[src/rtl/store_pkg.sv]
// -----------------------------------------------------------------------------
// store_pkg
// Shared definitions for the store alignment unit:
//   - size_e  : store size encodings carried on st_size
//   - state_e : FSM states of the store sequencer
//   - LANES   : byte lanes per memory word
// -----------------------------------------------------------------------------
package store_pkg;

  localparam int LANES = 4;

  typedef enum logic [1:0] {
    SZ_BYTE = 2'b00,
    SZ_HALF = 2'b01,
    SZ_WORD = 2'b10,
    SZ_RSVD = 2'b11
  } size_e;

  typedef enum logic [1:0] {
    S_IDLE  = 2'b00,
    S_BEAT0 = 2'b01,
    S_BEAT1 = 2'b10
  } state_e;

endpackage

[src/rtl/store_align_unit_if.sv]
// -----------------------------------------------------------------------------
// store_align_unit_if
// Bundles the store-request side and the data-memory write side of the
// store alignment unit.
//   st_valid/st_ready/st_addr/st_data/st_size : store request handshake
//   mem_req/mem_ack/mem_addr/mem_wdata/mem_be : memory write beat handshake
//   done/err                                  : completion / rejection pulses
// Modports:
//   slave  : the alignment unit itself
//   master : the environment (pipeline + memory) around it
// -----------------------------------------------------------------------------
interface store_align_unit_if #(
  parameter int ADDR_W = 32
) ();

  logic              st_valid;
  logic              st_ready;
  logic [ADDR_W-1:0] st_addr;
  logic [31:0]       st_data;
  logic [1:0]        st_size;
  logic              mem_req;
  logic              mem_ack;
  logic [ADDR_W-1:0] mem_addr;
  logic [31:0]       mem_wdata;
  logic [3:0]        mem_be;
  logic              done;
  logic              err;

  modport slave (
    input  st_valid, st_addr, st_data, st_size, mem_ack,
    output st_ready, mem_req, mem_addr, mem_wdata, mem_be, done, err
  );

  modport master (
    output st_valid, st_addr, st_data, st_size, mem_ack,
    input  st_ready, mem_req, mem_addr, mem_wdata, mem_be, done, err
  );

endinterface

[src/rtl/lane_shifter.sv]
// -----------------------------------------------------------------------------
// lane_shifter
// Combinational lane placement for a store: masks register data to the store
// size and shifts data and byte enables up by the byte offset into a two-word
// (64-bit / 8-lane) window. The low word is beat0, the high word beat1.
//   size_i      : store size encoding (store_pkg::size_e)
//   off_i       : byte offset within the word (address bits [1:0])
//   data_i      : register data, value in the LSBs
//   wide_data_o : lane-aligned data over two words, unused lanes zero
//   wide_be_o   : byte enables over two words
// -----------------------------------------------------------------------------
module lane_shifter
  import store_pkg::*;
(
  input  logic [1:0]           size_i,
  input  logic [1:0]           off_i,
  input  logic [31:0]          data_i,
  output logic [2*LANES*8-1:0] wide_data_o,
  output logic [2*LANES-1:0]   wide_be_o
);

  logic [LANES-1:0]   be_base;
  logic [LANES*8-1:0] masked;

  // Each lane keeps its byte only when its enable is set, so a reserved
  // size (no enables) yields all-zero data as well.
  always_comb begin
    case (size_e'(size_i))
      SZ_BYTE: be_base = 4'b0001;
      SZ_HALF: be_base = 4'b0011;
      SZ_WORD: be_base = 4'b1111;
      default: be_base = 4'b0000;
    endcase
  end

  generate
    for (genvar gi = 0; gi < LANES; gi++) begin : g_mask
      assign masked[8*gi +: 8] = be_base[gi] ? data_i[8*gi +: 8] : 8'h00;
    end
  endgenerate

  assign wide_data_o = {32'h0, masked} << {off_i, 3'b000};
  assign wide_be_o   = {4'h0, be_base} << off_i;

endmodule

[src/rtl/store_align_unit.sv]
// -----------------------------------------------------------------------------
// store_align_unit
// Narrows and lane-aligns a 32-bit store onto a word-addressed, byte-enabled
// memory write port. Stores that cross a word boundary are issued as two
// beats (or rejected when ALLOW_MISALIGNED=0). All outputs are registered.
//   clk : system clock, rising edge
//   rst : asynchronous active-high reset
//   bus : store_align_unit_if.slave (request in, memory beats out,
//         done/err pulses)
// -----------------------------------------------------------------------------
module store_align_unit
  import store_pkg::*;
#(
  parameter int ADDR_W           = 32,
  parameter bit ALLOW_MISALIGNED = 1'b1
) (
  input  logic               clk,
  input  logic               rst,
  store_align_unit_if.slave  bus
);

  state_e            state_q,     state_d;
  logic              st_ready_q,  st_ready_d;
  logic              mem_req_q,   mem_req_d;
  logic [ADDR_W-1:0] mem_addr_q,  mem_addr_d;
  logic [31:0]       mem_wdata_q, mem_wdata_d;
  logic [3:0]        mem_be_q,    mem_be_d;
  logic              done_q,      done_d;
  logic              err_q,       err_d;
  // Second beat captured at accept so st_* may change afterwards.
  logic [ADDR_W-1:0] b1_addr_q,   b1_addr_d;
  logic [31:0]       b1_wdata_q,  b1_wdata_d;
  logic [3:0]        b1_be_q,     b1_be_d;
  logic              split_q,     split_d;

  logic [63:0]       wide_data;
  logic [7:0]        wide_be;
  logic              split_now;
  logic              accept;
  logic              reject;
  logic [ADDR_W-1:0] base_addr;

  lane_shifter u_lane_shifter (
    .size_i      (bus.st_size),
    .off_i       (bus.st_addr[1:0]),
    .data_i      (bus.st_data),
    .wide_data_o (wide_data),
    .wide_be_o   (wide_be)
  );

  assign split_now = |wide_be[7:4];
  assign base_addr = {bus.st_addr[ADDR_W-1:2], 2'b00};
  // st_ready_q is only ever high in IDLE, so this is the IDLE accept.
  assign accept    = bus.st_valid && st_ready_q;
  assign reject    = (size_e'(bus.st_size) == SZ_RSVD) ||
                     (split_now && !ALLOW_MISALIGNED);

  always_comb begin
    state_d     = state_q;
    mem_req_d   = mem_req_q;
    mem_addr_d  = mem_addr_q;
    mem_wdata_d = mem_wdata_q;
    mem_be_d    = mem_be_q;
    b1_addr_d   = b1_addr_q;
    b1_wdata_d  = b1_wdata_q;
    b1_be_d     = b1_be_q;
    split_d     = split_q;
    done_d      = 1'b0;
    err_d       = 1'b0;

    case (state_q)
      S_IDLE: begin
        if (accept) begin
          if (reject) begin
            err_d = 1'b1;
          end else begin
            state_d     = S_BEAT0;
            mem_req_d   = 1'b1;
            mem_addr_d  = base_addr;
            mem_wdata_d = wide_data[31:0];
            mem_be_d    = wide_be[3:0];
            // Wraps naturally modulo 2^ADDR_W.
            b1_addr_d   = base_addr + ADDR_W'(4);
            b1_wdata_d  = wide_data[63:32];
            b1_be_d     = wide_be[7:4];
            split_d     = split_now;
          end
        end
      end
      S_BEAT0: begin
        if (bus.mem_ack) begin
          if (split_q) begin
            state_d     = S_BEAT1;
            mem_addr_d  = b1_addr_q;
            mem_wdata_d = b1_wdata_q;
            mem_be_d    = b1_be_q;
          end else begin
            state_d     = S_IDLE;
            mem_req_d   = 1'b0;
            mem_addr_d  = '0;
            mem_wdata_d = '0;
            mem_be_d    = '0;
            done_d      = 1'b1;
          end
        end
      end
      S_BEAT1: begin
        if (bus.mem_ack) begin
          state_d     = S_IDLE;
          mem_req_d   = 1'b0;
          mem_addr_d  = '0;
          mem_wdata_d = '0;
          mem_be_d    = '0;
          done_d      = 1'b1;
        end
      end
      default: begin
        state_d     = S_IDLE;
        mem_req_d   = 1'b0;
        mem_addr_d  = '0;
        mem_wdata_d = '0;
        mem_be_d    = '0;
      end
    endcase

    // Registered so it stays low through reset and rises one cycle after.
    st_ready_d = (state_d == S_IDLE);
  end

  always_ff @(posedge clk or posedge rst) begin
    if (rst) begin
      state_q     <= S_IDLE;
      st_ready_q  <= 1'b0;
      mem_req_q   <= 1'b0;
      mem_addr_q  <= '0;
      mem_wdata_q <= '0;
      mem_be_q    <= '0;
      done_q      <= 1'b0;
      err_q       <= 1'b0;
      b1_addr_q   <= '0;
      b1_wdata_q  <= '0;
      b1_be_q     <= '0;
      split_q     <= 1'b0;
    end else begin
      state_q     <= state_d;
      st_ready_q  <= st_ready_d;
      mem_req_q   <= mem_req_d;
      mem_addr_q  <= mem_addr_d;
      mem_wdata_q <= mem_wdata_d;
      mem_be_q    <= mem_be_d;
      done_q      <= done_d;
      err_q       <= err_d;
      b1_addr_q   <= b1_addr_d;
      b1_wdata_q  <= b1_wdata_d;
      b1_be_q     <= b1_be_d;
      split_q     <= split_d;
    end
  end

  assign bus.st_ready  = st_ready_q;
  assign bus.mem_req   = mem_req_q;
  assign bus.mem_addr  = mem_addr_q;
  assign bus.mem_wdata = mem_wdata_q;
  assign bus.mem_be    = mem_be_q;
  assign bus.done      = done_q;
  assign bus.err       = err_q;

endmodule

[src/flat_wrapper.sv]
// flat-port wrapper written by rule: the top's interface ports become plain ports
module store_align_unit_flat import store_pkg::*;
#(
  parameter int ADDR_W           = 32,
  parameter bit ALLOW_MISALIGNED = 1'b1
)
  (clk, rst, bus_st_valid, bus_st_addr, bus_st_data, bus_st_size, bus_mem_ack, bus_st_ready, bus_mem_req, bus_mem_addr, bus_mem_wdata, bus_mem_be, bus_done, bus_err);
  store_align_unit_if #(.ADDR_W(ADDR_W)) bus_i ();
  input  logic clk;
  input  logic rst;
  input wire logic [$bits(bus_i.st_valid)-1:0] bus_st_valid;
  input wire logic [$bits(bus_i.st_addr)-1:0] bus_st_addr;
  input wire logic [$bits(bus_i.st_data)-1:0] bus_st_data;
  input wire logic [$bits(bus_i.st_size)-1:0] bus_st_size;
  input wire logic [$bits(bus_i.mem_ack)-1:0] bus_mem_ack;
  output wire logic [$bits(bus_i.st_ready)-1:0] bus_st_ready;
  output wire logic [$bits(bus_i.mem_req)-1:0] bus_mem_req;
  output wire logic [$bits(bus_i.mem_addr)-1:0] bus_mem_addr;
  output wire logic [$bits(bus_i.mem_wdata)-1:0] bus_mem_wdata;
  output wire logic [$bits(bus_i.mem_be)-1:0] bus_mem_be;
  output wire logic [$bits(bus_i.done)-1:0] bus_done;
  output wire logic [$bits(bus_i.err)-1:0] bus_err;
  assign bus_i.st_valid = bus_st_valid;
  assign bus_i.st_addr = bus_st_addr;
  assign bus_i.st_data = bus_st_data;
  assign bus_i.st_size = bus_st_size;
  assign bus_i.mem_ack = bus_mem_ack;
  assign bus_st_ready = bus_i.st_ready;
  assign bus_mem_req = bus_i.mem_req;
  assign bus_mem_addr = bus_i.mem_addr;
  assign bus_mem_wdata = bus_i.mem_wdata;
  assign bus_mem_be = bus_i.mem_be;
  assign bus_done = bus_i.done;
  assign bus_err = bus_i.err;
  store_align_unit #(.ADDR_W(ADDR_W), .ALLOW_MISALIGNED(ALLOW_MISALIGNED)) u_core (.clk(clk), .rst(rst), .bus(bus_i));
endmodule
[config.mk]
export PLATFORM = ihp-sg13g2
export DESIGN_NAME = store_align_unit_flat
export DESIGN_NICKNAME = d
export VERILOG_FILES = /design/src/rtl/store_pkg.sv /design/src/rtl/store_align_unit_if.sv /design/src/rtl/lane_shifter.sv /design/src/rtl/store_align_unit.sv /design/src/flat_wrapper.sv
export SDC_FILE = /design/constraint.sdc
export NUM_CORES = 1
export LEC_CHECK = 0
export ABC_AREA = 0
export BUFFER_PORTS_ARGS = -buffer_cell sg13g2_buf_2
export CELL_PAD_IN_SITES_DETAIL_PLACEMENT = 0
export CELL_PAD_IN_SITES_GLOBAL_PLACEMENT = 1
export CORE_ASPECT_RATIO = 1.1
export CORE_UTILIZATION = 40
export CTS_BUF_LIST = sg13g2_buf_4 sg13g2_buf_8 sg13g2_buf_16
export DETAILED_ROUTE_END_ITERATION = 12
export MAX_ROUTING_LAYER = Metal4
export PLACE_DENSITY = 0.79
export SYNTH_ARGS = -nofsm -noshare
export SYNTH_HDL_FRONTEND = slang
export SYNTH_SLANG_ARGS = --single-unit
[constraint.sdc]
create_clock -name clk -period 2.7 [get_ports clk]
set_input_delay 0.135 -clock clk [delete_from_list [all_inputs] [get_ports clk]]
set_output_delay 0.135 -clock clk [all_outputs]
set_load 0.05 [all_outputs]
[ihp-sg13g2_excerpts/config.mk]
# Excerpt of ihp-sg13g2/config.mk
# A value set with ?= is a default, which the design's own settings replace.
export DONT_USE_CELLS += \
sg13g2_lgcp_1 \
sg13g2_sighold \
sg13g2_slgcp_1 \
sg13g2_dfrbp_2
export MIN_ROUTING_LAYER    ?= Metal2
export MAX_ROUTING_LAYER    ?= Metal5
[ihp-sg13g2_excerpts/tech.lef]
# Excerpt of ihp-sg13g2/lef/sg13g2_tech.lef
LAYER Metal2
  TYPE ROUTING ;
  DIRECTION VERTICAL ;
  PITCH 0.48 ;
  WIDTH 0.20 ;
END Metal2
LAYER Metal3
  TYPE ROUTING ;
  DIRECTION HORIZONTAL ;
  PITCH 0.42 ;
  WIDTH 0.20 ;
END Metal3
LAYER Metal4
  TYPE ROUTING ;
  DIRECTION VERTICAL ;
  PITCH 0.48 ;
  WIDTH 0.20 ;
END Metal4
LAYER Metal5
  TYPE ROUTING ;
  DIRECTION HORIZONTAL ;
  PITCH 0.42 ;
  WIDTH 0.20 ;
END Metal5
# Excerpt of ihp-sg13g2/lef/sg13g2_stdcell.lef
SITE CoreSite
  CLASS CORE ;
  SIZE 0.48 BY 3.78 ;
END CoreSite
[ihp-sg13g2_excerpts/setRC.tcl]
# Excerpt of ihp-sg13g2/setRC.tcl
# kohm/um and pF/um, for estimates until the routed wires are extracted.
set_layer_rc -layer Metal2 -resistance 2.53519E-03 -capacitance 1.69121E-04
set_layer_rc -layer Metal3 -resistance 1.54329E-03 -capacitance 1.82832E-04
set_layer_rc -layer Metal4 -resistance 6.31424E-04 -capacitance 1.66454E-04
set_layer_rc -layer Metal5 -resistance 6.84051E-04 -capacitance 8.57431E-05
set_wire_rc -signal -resistance 2.07259E-03 -capacitance 1.73072E-04
set_wire_rc -clock -resistance 2.48603E-03 -capacitance 1.44812E-04
[ihp-sg13g2_excerpts/cells.lib]
/* An excerpt, not the whole library; the values are those that the flow read. It holds, for a
   selection of cell families, the type with the most instances after synthesis (run 1). It also
   covers part of the worst setup path after layout (run 1). Delay tables are given for some arcs of
   that path, cut to the rows and columns near its slews and loads. Where several tables fit an
   arc's edges, the slowest sets its delay; tables that set no delay on this path are left out. The
   other tables are samples, cut to their first index points. Other cells, attributes and tables are
   omitted. */
/* ihp-sg13g2/lib/sg13g2_stdcell_typ_1p20V_25C.lib */
library (sg13g2_stdcell_typ_1p20V_25C) {
  delay_model : table_lookup;
  capacitive_load_unit (1,pf);
  leakage_power_unit : "1pW";
  time_unit : "1ns";
  voltage_unit : "1V";
  input_threshold_pct_fall : 50;
  input_threshold_pct_rise : 50;
  nom_temperature : 25;
  nom_voltage : 1.2;
  output_threshold_pct_fall : 50;
  output_threshold_pct_rise : 50;
  slew_lower_threshold_pct_fall : 20;
  slew_lower_threshold_pct_rise : 20;
  slew_upper_threshold_pct_fall : 80;
  slew_upper_threshold_pct_rise : 80;
  operating_conditions (sg13g2_stdcell_typ_1p20V_25C) {
    process : 1;
    temperature : 25;
    voltage : 1.2;
  }
  power_lut_template (POWER_7x7ds1) {
    variable_1 : input_transition_time;
    variable_2 : total_output_net_capacitance;
  }
  lu_table_template (TIMING_DELAY_7x7ds1) {
    variable_1 : input_net_transition;
    variable_2 : total_output_net_capacitance;
  }
  power_lut_template (passive_POWER_7x1ds1) {
    variable_1 : input_transition_time;
  }
  cell (sg13g2_a21o_1) {
    area : 12.7008;
    pin (X) {
      direction : "output";
      function : "((A1*A2)+B1)";
      timing () {
        related_pin : "A1";
        timing_sense : positive_unate;
        timing_type : combinational;
        when : "!B1";
        cell_rise (TIMING_DELAY_7x7ds1) {
          index_1 ("0.174, 0.3294, 0.6408");
          index_2 ("0.0234, 0.039, 0.0648");
          values ( \
            "0.214006, 0.258032, 0.330026", \
            "0.252822, 0.297045, 0.368987", \
            "0.310828, 0.354629, 0.426105" \
          );
        }
      }
    }
    pin (A1) {
      direction : "input";
      capacitance : 0.00271758;
    }
    pin (A2) {
      direction : "input";
      capacitance : 0.00280734;
    }
    pin (B1) {
      direction : "input";
      capacitance : 0.00263163;
    }
  }
  cell (sg13g2_a22oi_1) {
    area : 10.8486;
    cell_leakage_power : 138.865;
    pin (Y) {
      direction : "output";
      function : "!((A1*A2)+(B1*B2))";
    }
    pin (A1) {
      direction : "input";
      capacitance : 0.00310361;
    }
    pin (A2) {
      direction : "input";
      capacitance : 0.00309569;
    }
    pin (B1) {
      direction : "input";
      capacitance : 0.00303787;
    }
    pin (B2) {
      direction : "input";
      capacitance : 0.00301539;
    }
  }
  cell (sg13g2_buf_1) {
    area : 7.2576;
    cell_leakage_power : 110.317;
    pin (X) {
      direction : "output";
      function : "A";
    }
    pin (A) {
      direction : "input";
      capacitance : 0.00226339;
    }
  }
  cell (sg13g2_buf_2) {
    area : 9.072;
    pin (X) {
      direction : "output";
      function : "A";
      timing () {
        related_pin : "A";
        timing_sense : positive_unate;
        timing_type : combinational;
        cell_rise (TIMING_DELAY_7x7ds1) {
          index_1 ("0.174, 0.3294, 0.6408");
          index_2 ("0.001, 0.0468, 0.078");
          values ( \
            "0.117733, 0.190429, 0.234213", \
            "0.152792, 0.229717, 0.272788", \
            "0.200937, 0.287749, 0.330368" \
          );
        }
      }
    }
    pin (A) {
      direction : "input";
      capacitance : 0.00261926;
    }
  }
  cell (sg13g2_dfrbpq_1) {
    area : 48.9888;
    cell_leakage_power : 510.516;
    pin (Q) {
      direction : "output";
      function : "IQ";
      timing () {
        related_pin : "CLK";
        timing_sense : non_unate;
        timing_type : rising_edge;
        cell_fall (TIMING_DELAY_7x7ds1) {
          index_1 ("0.0186, 0.0966, 0.174");
          index_2 ("0.001, 0.0234, 0.039");
          values ( \
            "0.154285, 0.209118, 0.243731", \
            "0.191894, 0.246853, 0.281603", \
            "0.217177, 0.272107, 0.306819" \
          );
        }
      }
    }
    pin (CLK) {
      direction : "input";
      capacitance : 0.00276968;
      internal_power () {
        rise_power (passive_POWER_7x1ds1) {
          index_1 ("0.0186, 0.0966, 0.174");
          values ( \
            "0.0110468, 0.0106605, 0.0106869" \
          );
        }
      }
    }
    pin (D) {
      direction : "input";
      capacitance : 0.00141962;
    }
    pin (RESET_B) {
      direction : "input";
      capacitance : 0.00508666;
    }
    ff (IQ,IQN) {
      clear : "RESET_B'";
      clocked_on : "CLK";
      next_state : "D";
    }
  }
  cell (sg13g2_nand2_1) {
    area : 7.2576;
    cell_leakage_power : 81.2456;
    pin (Y) {
      direction : "output";
      function : "!(A*B)";
      timing () {
        related_pin : "B";
        timing_sense : negative_unate;
        timing_type : combinational;
        cell_fall (TIMING_DELAY_7x7ds1) {
          index_1 ("0.0966, 0.174, 0.3294");
          index_2 ("0.001, 0.0234, 0.039");
          values ( \
            "0.0596944, 0.16506, 0.229528", \
            "0.0739712, 0.196359, 0.264002", \
            "0.0923331, 0.247586, 0.323694" \
          );
        }
      }
    }
    pin (A) {
      direction : "input";
      capacitance : 0.00288593;
    }
    pin (B) {
      direction : "input";
      capacitance : 0.00297812;
    }
  }
  cell (sg13g2_o21ai_1) {
    area : 9.072;
    cell_leakage_power : 126.64;
    pin (Y) {
      direction : "output";
      function : "!((A1+A2)*B1)";
      timing () {
        related_pin : "B1";
        timing_sense : negative_unate;
        timing_type : combinational;
        when : "(!A1 * A2)";
        cell_rise (TIMING_DELAY_7x7ds1) {
          index_1 ("0.0186, 0.0966");
          index_2 ("0.001, 0.0234");
          values ( \
            "0.0262113, 0.103863", \
            "0.049992, 0.147256" \
          );
        }
      }
      internal_power () {
        related_pin : "B1";
        rise_power (POWER_7x7ds1) {
          index_1 ("0.0186, 0.0966");
          index_2 ("0.001, 0.0234");
          values ( \
            "0.00172614, 0.00224959", \
            "0.00156982, 0.00200902" \
          );
        }
      }
    }
    pin (A1) {
      direction : "input";
      capacitance : 0.00337155;
    }
    pin (A2) {
      direction : "input";
      capacitance : 0.0033406;
    }
    pin (B1) {
      direction : "input";
      capacitance : 0.00320963;
    }
  }
}
* The excerpt's cells in the synthesized netlist (run 1)
Instances and area:
- dfrbpq_1 | number 129, total area 6319.6 sq um
- nand2_1 | number 123, total area 892.7 sq um
- o21ai_1 | number 105, total area 952.6 sq um
- a22oi_1 | number 66, total area 716.0 sq um
- buf_1 | number 52, total area 377.4 sq um
- a21o_1 | number 13, total area 165.1 sq um
- buf_2 | number 6, total area 54.4 sq um
- types not in the excerpt (21) | number 237, total area 2429.5 sq um
- total | number 731, total area 11907.2 sq um

* Cell delays on the worst setup path of the routed design (run 1)
Extracted parasitics: loads include the wires, and delays are computed at the effective capacitance, not at the whole load.
Launch: path kind register -> register, launch clock arrival 0.3660 ns
Arc by arc:
- dfrbpq_1 | arc CLK -> Q, edge in and out rise -> fall, input wire delay 0.0000 ns, input slew 0.0230 ns, fanout 4, output load 0.0133 pF, cell delay 0.1864 ns
- nor2_1 | arc A -> Y, edge in and out fall -> rise, input wire delay 0.0001 ns, input slew 0.0489 ns, fanout 7, output load 0.0338 pF, cell delay 0.2444 ns
- a21o_1 | arc A1 -> X, edge in and out rise -> rise, input wire delay 0.0001 ns, input slew 0.2874 ns, fanout 8, output load 0.0597 pF, cell delay 0.3430 ns
- buf_2 | arc A -> X, edge in and out rise -> rise, input wire delay 0.0015 ns, input slew 0.2489 ns, fanout 7, output load 0.0344 pF, cell delay 0.1888 ns
- buf_1 | arc A -> X, edge in and out rise -> rise, input wire delay 0.0006 ns, input slew 0.0840 ns, fanout 8, output load 0.0341 pF, cell delay 0.1733 ns
- buf_1 | arc A -> X, edge in and out rise -> rise, input wire delay 0.0006 ns, input slew 0.1447 ns, fanout 5, output load 0.0191 pF, cell delay 0.1498 ns
- buf_1 | arc A -> X, edge in and out rise -> rise, input wire delay 0.0002 ns, input slew 0.0869 ns, fanout 6, output load 0.0247 pF, cell delay 0.1486 ns
- nand2_1 | arc B -> Y, edge in and out rise -> fall, input wire delay 0.0002 ns, input slew 0.1071 ns, fanout 1, output load 0.0058 pF, cell delay 0.0845 ns
- o21ai_1 | arc B1 -> Y, edge in and out fall -> rise, input wire delay 0.0000 ns, input slew 0.0521 ns, fanout 1, output load 0.0036 pF, cell delay 0.0464 ns
End of the path: arrival time 1.9346 ns, data required time 2.9344 ns, setup slack 0.9999 ns

==> results of run 1 <==
## layout by cell type, fill, tap and decap left out, types with 2 or more instances in the layout
cell	n
nor2b_1	2
xor2_1	23
or2_1	3
a21oi_1	37
buf_16	16
nor2_1	31
nor3_2	5
inv_1	26
buf_8	33
nand2b_1	20
o21ai_1	105
buf_1	81
nand2_1	123
dfrbpq_1	129
a21o_1	13
and2_1	4
nand3_1	40
dlygate4sd3_1	26
nor4_1	4
buf_2	141
a22oi_1	66
tielo	2
and3_1	2
mux2_1	16
xnor2_1	6
nand4_1	12
## layer usage
metal   vias to the layer above  GRT usage [%]  part of all wire [%]
Metal4                        0          0.176                   3.0
Metal3                      123           14.3                    46
Metal1                     3126              -                     -
Metal2                     2812           21.5                    51
Metal5                        -              -                     0
## how the worst min path moves through the flow
stage / startpoint / endpoint / slack (ns) / cells past startpoint
2_1_floorplan: bus_mem_ack / u_core.bus.done$_DFF_PP0_ / 0.22 / 1
3_3_place_gp: u_core.bus.mem_wdata[5]$_DFFE_PP0P_ / u_core.bus.mem_wdata[5]$_DFFE_PP0P_ / 0.27 / 2
3_5_place_dp: u_core.bus.mem_wdata[26]$_DFFE_PP0P_ / u_core.bus.mem_wdata[26]$_DFFE_PP0P_ / 0.28 / 2
4_1_cts: bus_st_data[6] / u_core.bus.mem_wdata[6]$_DFFE_PP0P_ / 0.0004 / 3
5_1_grt: bus_st_data[1] / u_core.bus.mem_wdata[1]$_DFFE_PP0P_ / 0.007 / 3
6_report: bus_st_data[1] / u_core.bus.mem_wdata[1]$_DFFE_PP0P_ / 0.02 / 3
## flip-flops by register name (all words and copies together), names as in the netlist, 2 cells and up
register and cells:
u_core.b1_addr_q 30, u_core.b1_be_q 3, u_core.b1_wdata_q 24, u_core.bus.mem_addr 30
u_core.bus.mem_be 4, u_core.bus.mem_wdata 32, u_core.state_q 2
## cell families after synthesis
family	Yosys count
other cells	1
xor+xnor	29
buf+inv	85
mux	16
compound gates	221
flops	129
simple gates	250
## final cells by class
type                       count  area share, %
timing repair buffer         248           15.0
clock buffer                  49           9.87
tie                            2         0.0952
sequential                   129           41.5
inverter                      25          0.893
multi-input combinational    516           32.6
clock inverter                 1         0.0357
## power by group through the flow
stage	combinational [mW]	clock, mW	sequential, mW
finish	2.35	2.47	3.85
global route	2.57	2.60	3.90
CTS	2.37	2.49	3.85
detailed placement	2.33	0	3.87
global placement	2.31	0	3.86
floorplan	1.04	0	4.41
## tightest hold or removal path, delay by kind of cell
kind | cells | cell delay (ns)
compound gates | 2 | 0.14
buf+inv | 1 | 0.08
## repair_timing
action                                  CTS  global route
hold buffers                             26             0
hold endpoints to repair                 31             0
resized for setup                         0             0
endpoints found under the setup margin    0             0
## cells in the mapped netlist (3+ instances only)
master    instances
buf_1            52
nand2b_1         20
a22oi_1          66
nor3_2            5
a21oi_1          37
nor2_1           31
inv_1            25
buf_2             6
nand4_1          12
a21o_1           13
xor2_1           23
nor4_1            4
or2_1             3
and2_1            4
nand2_1         123
dfrbpq_1        129
o21ai_1         105
nand3_1          40
xnor2_1           6
mux2_1           16
## metrics by stage
step                hold slack [ns]  worst slack [ns]  cells  utilization (%)  total power [mW]
floorplan                     0.222             0.151    732                -              5.44
global placement              0.272              1.05    894             45.6              6.17
detailed placement            0.275             0.961    894             45.6              6.20
CTS                        0.000447              1.02    970             52.3              8.71
global route                0.00654             0.862    970             52.3              9.07
finish                       0.0219              1.00    970             52.3              8.66
==> reports/metrics.cfg, run 1 <==
[run_status]
status = finished with violations
failed_checks = max-fanout violations

[power]
p_int_mw = 6.09
p_leak_nw = 973
p_switching_mw = 2.57
swShare_pct = 29.7
vdd_drop_max_v = 0.00920
clockPowerShare_pct = 28.5
seqPwrFrac_pct = 44.4
p_per_area_nw_per_um2 = 568
comb_power_share_pct = 27.1

[floorplanning]
tapCellCount = 0
rows = 47
ios = 142
die_width_microns = 200
initial_core_util_pct = 40.8
coreArea_sq_um = 29200
die_area_sq_um = 43100
dieHeight_microns = 216

[final_layout]
drive_above_1_share_pct = 20.3
diodes = 0
multiInputGateArea_sq_um = 4970
synthToLayoutAreaGrowth_pct = 28.0
ff_latch_area_sq_um = 6320
num-fill-cells = 1664
fin_area_sq_um = 15200
nets = 1041

[setup_path]
critical_path.startpoint_type = flip-flop
critPathRequiredTime_ns = 2.93
endpoint = u_core.bus.mem_addr[29]$_DFFE_PP0P_
path_cells = nor2_1, a21o_1, buf_2, buf_1, buf_1, buf_1, nand2_1, o21ai_1
path_common_cell = buf_1
reg2reg_to = u_core.bus.mem_addr[29]$_DFFE_PP0P_
worst-setup-path-type = reg -> reg
path_depth = 8
arrival_ns = 1.93
critPathBufInv = 4
rrSetupSlack_ns = 1.0
startpoint = u_core.state_q[1]$_DFF_PP0_
worstRegToRegCells = 8
worstSetupEndpointType = flip-flop
reg2reg_from = u_core.state_q[1]$_DFF_PP0_
critPathSlowestCell = a21o_1
cpPeakStageDelay_ns = 0.34
critPathTopFamily = buffers and inverters
cp_max_fo = 8

[logic_synthesis]
synth_comb_area_leader = compound AO/OA/AOI/OAI gates
ys_ff_latch = 129
synth_compound_area_share_pct = 18.2
yosysTopAreaCell = dfrbpq_1
synthCells = 731
ys_seq_area_share_pct = 53.1
yosysWarningCount = 1
synthSimpleGateAreaFrac_pct = 17.5
netlist-cell-type-count = 28
synth_xor_area_share_pct = 3.54
netlist_area_sq_um = 11900
muxShareOfSynthArea_pct = 2.44
synth.area.top_cells = dfrbpq_1 53%, o21ai_1 8.0%, nand2_1 7.5%, a22oi_1 6.0%, buf_1 3.2%
synth_top_area_share_pct = 53.1
synth_flop_cell = dfrbpq_1
avgSynthCellArea_sq_um = 16.3

[placement]
dp_hpwl_microns = 22000
port-buffer-count = 139
place.gp.congestion = 0.648
placed_cell_area_sq_um = 13300

[routing]
dr_wl_metal3_microns = 13000
wl_per_cell_microns = 29.0
routed_wl_microns = 28200
vias = 6061
drt_iter0_drc = 412
drc = 0
routed-wl-metal4_microns = 832
drt-metal2-wl_microns = 14300
via_per_inst = 6.25
ant_nets = 0
firstDrtPassIters = 5

[timing]
slew_headroom_pct = 79.4
finClkSkew_ns = 0.00805
drv_fanout = 1
rsz0062_at_grt = false
hold_viol = 0
drv_slew = 0
finalSetupViolCount = 0
fin_crit_ns = 1.70
fmax_ghz = 0.588
post-route-period-util_pct = 63.0
setup-tns-final_ns = 0
tightest_slew_ns = 0.516

[cts]
clock_latency_ns = 0.37
htree_levels = 5
cts_buffers = 49
post-cts-setup-buffer-count = 0
cts-root-buf = buf_8
cts_tree = done
clock_path_buffers = 3
clk_pin_slew_ns = 0.02
clock-sinks = 129

[grt]
grtUsageTotal_pct = 12.2
grt-ovfl-total = 0
grt_pass1_wl_microns = 43100
antenna_found_initial = 0
grt_pass1_vias = 6460
grt_max_degree = 17

[worst_hold_path]
holdCritPathClass = in -> reg

[job]
max-cap-violations = 0

No activity file was read; power rests on OpenSTA's default activity.
==> run 2, diff against run 1 <==
==> constraint.sdc (replaced) <==
create_clock -name clk -period 1.5 [get_ports clk]
set_input_delay 0.075 -clock clk [delete_from_list [all_inputs] [get_ports clk]]
set_output_delay 0.075 -clock clk [all_outputs]
set_load 0.05 [all_outputs]
==> run 2 against run 1 <==
The flow still finishes with violations (max-fanout violations). Via count rose by 2.5%. Largest power group unchanged. Flip-flop and latch count unchanged. First-iteration DRC count shrank 12%. Core utilization rose by 2.4 points.
==> reports/metrics.cfg, run 2 (synthesized netlist as in run 1, its figures left out) <==
[run_status]
status = finished with violations
failed_checks = max-fanout violations

[timing]
fin_crit_ns = 1.36  ; -0.336 ns
setup-tns-final_ns = 0  ; unchanged
tightest_slew_ns = 0.388  ; -0.128 ns
hold_viol = 0  ; unchanged
drv_fanout = 1  ; unchanged
fmax_ghz = 0.733  ; +25%
slew_headroom_pct = 84.5  ; +5.1 points
rsz0062_at_grt = false
finClkSkew_ns = 0.00448  ; -0.00358 ns
finalSetupViolCount = 0  ; unchanged
post-route-period-util_pct = 91.0  ; +28 points
drv_slew = 0  ; unchanged

[routing]
routed_wl_microns = 29100  ; +3.3%
firstDrtPassIters = 4  ; -1
wl_per_cell_microns = 28.4  ; -2.2%
drc = 0  ; unchanged
ant_nets = 0  ; unchanged
routed-wl-metal4_microns = 715  ; -14%
drt_iter0_drc = 361  ; -12%
dr_wl_metal3_microns = 13200  ; +1.8%
vias = 6210  ; +2.5%
via_per_inst = 6.06  ; -3.0%
drt-metal2-wl_microns = 15100  ; +5.8%

[setup_path]
worstRegToRegCells = 6  ; -2
worstSetupEndpointType = flip-flop
endpoint = u_core.b1_be_q[0]$_DFFE_PP0P_
reg2reg_to = u_core.b1_be_q[0]$_DFFE_PP0P_
startpoint = u_core.state_q[1]$_DFF_PP0_
critPathRequiredTime_ns = 1.75  ; -1.18 ns
critical_path.startpoint_type = flip-flop
reg2reg_from = u_core.state_q[1]$_DFF_PP0_
rrSetupSlack_ns = 0.14  ; -0.86 ns
worst-setup-path-type = reg -> reg
arrival_ns = 1.61  ; -0.32 ns
cp_max_fo = 6  ; -2

[grt]
grt_pass1_vias = 6573  ; +1.7%
grt_max_degree = 17  ; unchanged
grtUsageTotal_pct = 12.6  ; +0.38 points
grt_pass1_wl_microns = 44400  ; +3.0%
grt-ovfl-total = 0  ; unchanged
antenna_found_initial = 0  ; unchanged

[power]
p_leak_nw = 943  ; -3.1%
vdd_drop_max_v = 0.0125  ; +36%
p_per_area_nw_per_um2 = 993  ; +75%

[floorplanning]
tapCellCount = 0  ; unchanged
ios = 142  ; unchanged
dieHeight_microns = 216  ; unchanged
coreArea_sq_um = 29200  ; unchanged
initial_core_util_pct = 40.8  ; unchanged
die_width_microns = 200  ; unchanged
rows = 47  ; unchanged
die_area_sq_um = 43100  ; unchanged

[cts]
cts-root-buf = buf_8
clock_latency_ns = 0.37  ; about the same
clk_pin_slew_ns = 0.02  ; about the same
htree_levels = 5  ; unchanged
post-cts-setup-buffer-count = 0  ; unchanged
clock-sinks = 129  ; unchanged
cts_buffers = 49  ; unchanged
clock_path_buffers = 3  ; unchanged
cts_tree = done

[placement]
place.gp.congestion = 0.640  ; -1.2%
port-buffer-count = 139  ; unchanged
dp_hpwl_microns = 22200  ; +0.81%

[worst_hold_path]
min_from = bus_st_valid
holdCritPathClass = in -> reg

[final_layout]
nets = 1096  ; +5.3%
final_util_pct = 54.6  ; +2.4 points
drive_above_1_share_pct = 20.3  ; about the same
diodes = 0  ; unchanged
most-common-layout-cells = 147 x buf_2, 129 x dfrbpq_1, 123 x nand2_1, 105 x o21ai_1, 100 x buf_1
synthToLayoutAreaGrowth_pct = 33.7
largest_reg_flops = 32  ; unchanged
final_common_cell = buf_2

[job]
max-cap-violations = 0  ; unchanged

## run 2: worst min-delay path by stage
stage	endpoint	cells past startpoint	slack (ns)
finish	u_core.b1_be_q[1]$_DFFE_PP0P_	5	0.04
floorplan	u_core.bus.done$_DFF_PP0_	1	0.16
detailed placement	u_core.b1_addr_q[2]$_DFFE_PP0P_	2	0.27
global route	u_core.bus.mem_wdata[18]$_DFFE_PP0P_	4	0.03
global placement	u_core.b1_addr_q[2]$_DFFE_PP0P_	2	0.26
CTS	u_core.b1_be_q[1]$_DFFE_PP0P_	5	0.02
## run 2: final cells by class
cell class / count / area [sq um]
multi-input combinational: 516 / 4970
clock inverter: 1 / 5.44
sequential: 129 / 6320
tie: 2 / 14.5
timing repair buffer: 303 / 2980
inverter: 25 / 138
clock buffer: 49 / 1500
fill: 1621 / 13200
## run 2: per-layer routing
layer / vias up / share of wire (%) / global-route usage [%]
Metal2: 2855 / 52 / 22.5
Metal4: 0 / 2.5 / 0.0828
Metal5: - / 0 / -
Metal3: 109 / 46 / 14.6
Metal1: 3246 / - / -
## run 2: per-stage QoR
step / instance area, sq um / hold WS (ns) / cells / setup slack [ns] / total power, mW
finish: 15900 / 0.0361 / 1025 / 0.136 / 15.8
global route: 15900 / 0.0340 / 1025 / 0.00959 / 16.5
CTS: 15900 / 0.0232 / 1025 / 0.144 / 15.9
detailed placement: 13600 / 0.270 / 923 / 0.185 / 11.3
global placement: 13600 / 0.259 / 923 / 0.198 / 11.2
floorplan: 11900 / 0.162 / 732 / 0.0881 / 9.78
## run 2: worst max-delay path, cell delays in order, from the launching register on
cell and delay, ns:
dfrbpq_1 0.18, or2_1 0.18, or2_1 0.20, nor4_1 0.15, a21oi_1 0.06, o21ai_1 0.09, dlygate4sd3_1 0.38
## run 2: timing repair
item | CTS | global route
setup endpoints to repair | 0 | 0
resized for setup | 0 | 0
hold buffers | 52 | 0
endpoints found under the hold margin | 88 | 0
## run 2: report_power, final
group	internal, mW	switching, mW	total (mW)
combinational	1.47	2.98	4.45
sequential	6.50	0.420	6.92
clock	3.16	1.28	4.43
==> run 3, diff against run 2 <==
--- a/config.mk
+++ b/config.mk
@@ -15,6 +15,7 @@
 export DETAILED_ROUTE_END_ITERATION = 12
 export MAX_ROUTING_LAYER = Metal4
 export PLACE_DENSITY = 0.79
+export REMOVE_ABC_BUFFERS = 1
 export SYNTH_ARGS = -nofsm -noshare
 export SYNTH_HDL_FRONTEND = slang
 export SYNTH_SLANG_ARGS = --single-unit
==> run 3 against run 2 <==
Critical path depth is the same. Routed wire length up 0.83%. Die area unchanged. Largest cell class unchanged. The flow still finishes with violations (max-fanout violations). Maximum frequency decreased by 0.89%. Largest power group unchanged. Design area is 1.1% higher. Sequential power is essentially flat. Global-route usage rose by 0.076 points. Flip-flop and latch count is the same. Critical endpoint unchanged.
==> reports/metrics.cfg, run 3 (synthesized netlist as in run 1, its figures left out) <==
[power]
p_leak_nw = 939  ; -0.39%
vdd_drop_max_v = 0.0162  ; +29%
p_per_area_nw_per_um2 = 989  ; -0.32%

[cts]
clock_latency_ns = 0.38  ; about the same
cts_resized = 0  ; unchanged
htree_levels = 5  ; unchanged
cts_tree = done
cts_buffers = 49  ; unchanged
clock-sinks = 129  ; unchanged
clk_pin_slew_ns = 0.03  ; about the same
cts-root-buf = buf_8
clock_path_buffers = 3  ; unchanged

[floorplanning]
tapCellCount = 0  ; unchanged
coreArea_sq_um = 29200  ; unchanged
die_width_microns = 200  ; unchanged
die_area_sq_um = 43100  ; unchanged
rows = 47  ; unchanged
dieHeight_microns = 216  ; unchanged
initial_core_util_pct = 40.8  ; unchanged
ios = 142  ; unchanged

[grt]
grt-ovfl-total = 0  ; unchanged
grt_max_degree = 17  ; unchanged
grt_pass1_wl_microns = 44900  ; +1.2%
grtUsageTotal_pct = 12.7  ; +0.076 points
antenna_found_initial = 0  ; unchanged
grt_pass1_vias = 6639  ; +1.0%

[final_layout]
diodes = 0  ; unchanged
final_common_cell = buf_2
synthToLayoutAreaGrowth_pct = 35.1
most-common-layout-cells = 154 x buf_2, 129 x dfrbpq_1, 123 x nand2_1, 105 x o21ai_1, 82 x buf_1
drive_above_1_share_pct = 22.0  ; +1.8 points
largest_reg_flops = 32  ; unchanged
num-fill-cells = 1597  ; -1.5%
ff_latch_area_sq_um = 6320  ; unchanged
fin_area_sq_um = 16100  ; +1.1%
fin_cells = 1025  ; unchanged
nets = 1096  ; unchanged
multiInputGateArea_sq_um = 4970  ; unchanged

[setup_path]
arrival_ns = 1.63  ; +0.02 ns
cp_max_fo = 6  ; unchanged
critPathRequiredTime_ns = 1.75  ; about the same
worst-setup-path-type = reg -> reg
critical_path.startpoint_type = flip-flop
worstSetupEndpointType = flip-flop
rrSetupSlack_ns = 0.12  ; about the same

[job]
max-cap-violations = 0  ; unchanged

[routing]
ant_nets = 0  ; unchanged
drt_iter0_drc = 307  ; -15%
wl_per_cell_microns = 28.6  ; +0.83%
drc = 0  ; unchanged
vias = 6281  ; +1.1%
via_per_inst = 6.13  ; +1.1%
routed_wl_microns = 29300  ; +0.83%
firstDrtPassIters = 5  ; +1

[timing]
setup_slack_ns = 0.123  ; -0.0122 ns
finClkSkew_ns = 0.0205  ; +0.0160 ns
post-route-period-util_pct = 91.8  ; +0.81 points
rsz0062_at_grt = false
hold_viol = 0  ; unchanged
hold_ws_ns = 0.0316  ; -0.00448 ns
tightest_slew_ns = 0.399  ; +0.0102 ns
drv_slew = 0  ; unchanged
fin_crit_ns = 1.38  ; +0.0122 ns
slew_headroom_pct = 84.1  ; -0.41 points
drv_fanout = 1  ; unchanged
fmax_ghz = 0.726  ; -0.89%
finalSetupViolCount = 0  ; unchanged

[run_status]
failed_checks = max-fanout violations
status = finished with violations

[placement]
placed_cell_area_sq_um = 13800  ; +1.4%
place.gp.congestion = 0.677  ; +5.8%
pre_cts_ws_ns = 0.160  ; -0.0255 ns
dp_hpwl_microns = 22500  ; +1.2%
port-buffer-count = 139  ; unchanged
dp.cells = 924  ; +0.11%

[worst_hold_path]
holdCritPathClass = in -> reg

-- run 3: timing repair --
action	in CTS	in global routing
hold buffers	49	2
setup buffers	0	0
endpoints found under the hold margin	89	2
-- run 3: metrics by stage --
| step | power, mW | util (%) | setup TNS, ns |
|---|---|---|---|
| finish | 15.9 | 55.2 | 0 |
| global route | 16.7 | 55.2 | 0 |
| CTS | 16.0 | 55.1 | 0 |
| detailed placement | 11.4 | 47.2 | 0 |
| global placement | 11.4 | 47.2 | 0 |
| floorplan | 9.63 | - | -189.75 |
-- run 3: power breakdown --
part | internal [mW] | switching [mW]
Combinational | 1.55 | 3.00
Clock | 3.16 | 1.27
Sequential | 6.50 | 0.441
Total | 11.2 | 4.72
-- run 3: cell type report --
class / instances / area share [%]
Sequential cell: 129 / 39.3
Tie cell: 2 / 0.0902
Clock inverter: 1 / 0.0338
Multi-Input combinational cell: 516 / 30.9
Timing Repair Buffer: 303 / 19.6
Clock buffer: 49 / 9.35
Inverter: 25 / 0.845
-- run 3: final timing paths --
| kind | startpoint | end | depth (start not counted) |
|---|---|---|---|
| worst max-delay path | u_core.state_q[1]$_DFF_PP0_ | u_core.b1_be_q[0]$_DFFE_PP0P_ | 6 |
| max in group asynchronous | rst | u_core.b1_addr_q[23]$_DFFE_PP0P_ | 4 |
| min in group asynchronous | rst | u_core.bus.mem_addr[6]$_DFFE_PP0P_ | 3 |
| worst min-delay path | bus_st_data[17] | u_core.b1_wdata_q[9]$_DFFE_PP0P_ | 4 |
| worst min register to register | u_core.bus.mem_wdata[30]$_DFFE_PP0P_ | u_core.bus.mem_wdata[30]$_DFFE_PP0P_ | 2 |
| worst max register to register | u_core.state_q[1]$_DFF_PP0_ | u_core.b1_be_q[0]$_DFFE_PP0P_ | 6 |
-- run 3: routing by layer --
| layer | share of wire [%] | vias up | track usage, % | wire, microns |
|---|---|---|---|---|
| Metal5 | 0 | - | - | 0 |
| Metal4 | 2.9 | 0 | 0.0828 | 853 |
| Metal3 | 45 | 121 | 14.7 | 13100 |
| Metal2 | 52 | 2912 | 22.7 | 15400 |
| Metal1 | - | 3248 | - | - |
-- run 3: worst max-delay path, cell delays in order (launching register included) --
cell and delay [ns]:
dfrbpq_1 0.19, or2_1 0.19, or2_1 0.20, nor4_1 0.15, a21oi_1 0.07, o21ai_1 0.08, dlygate4sd3_1 0.38
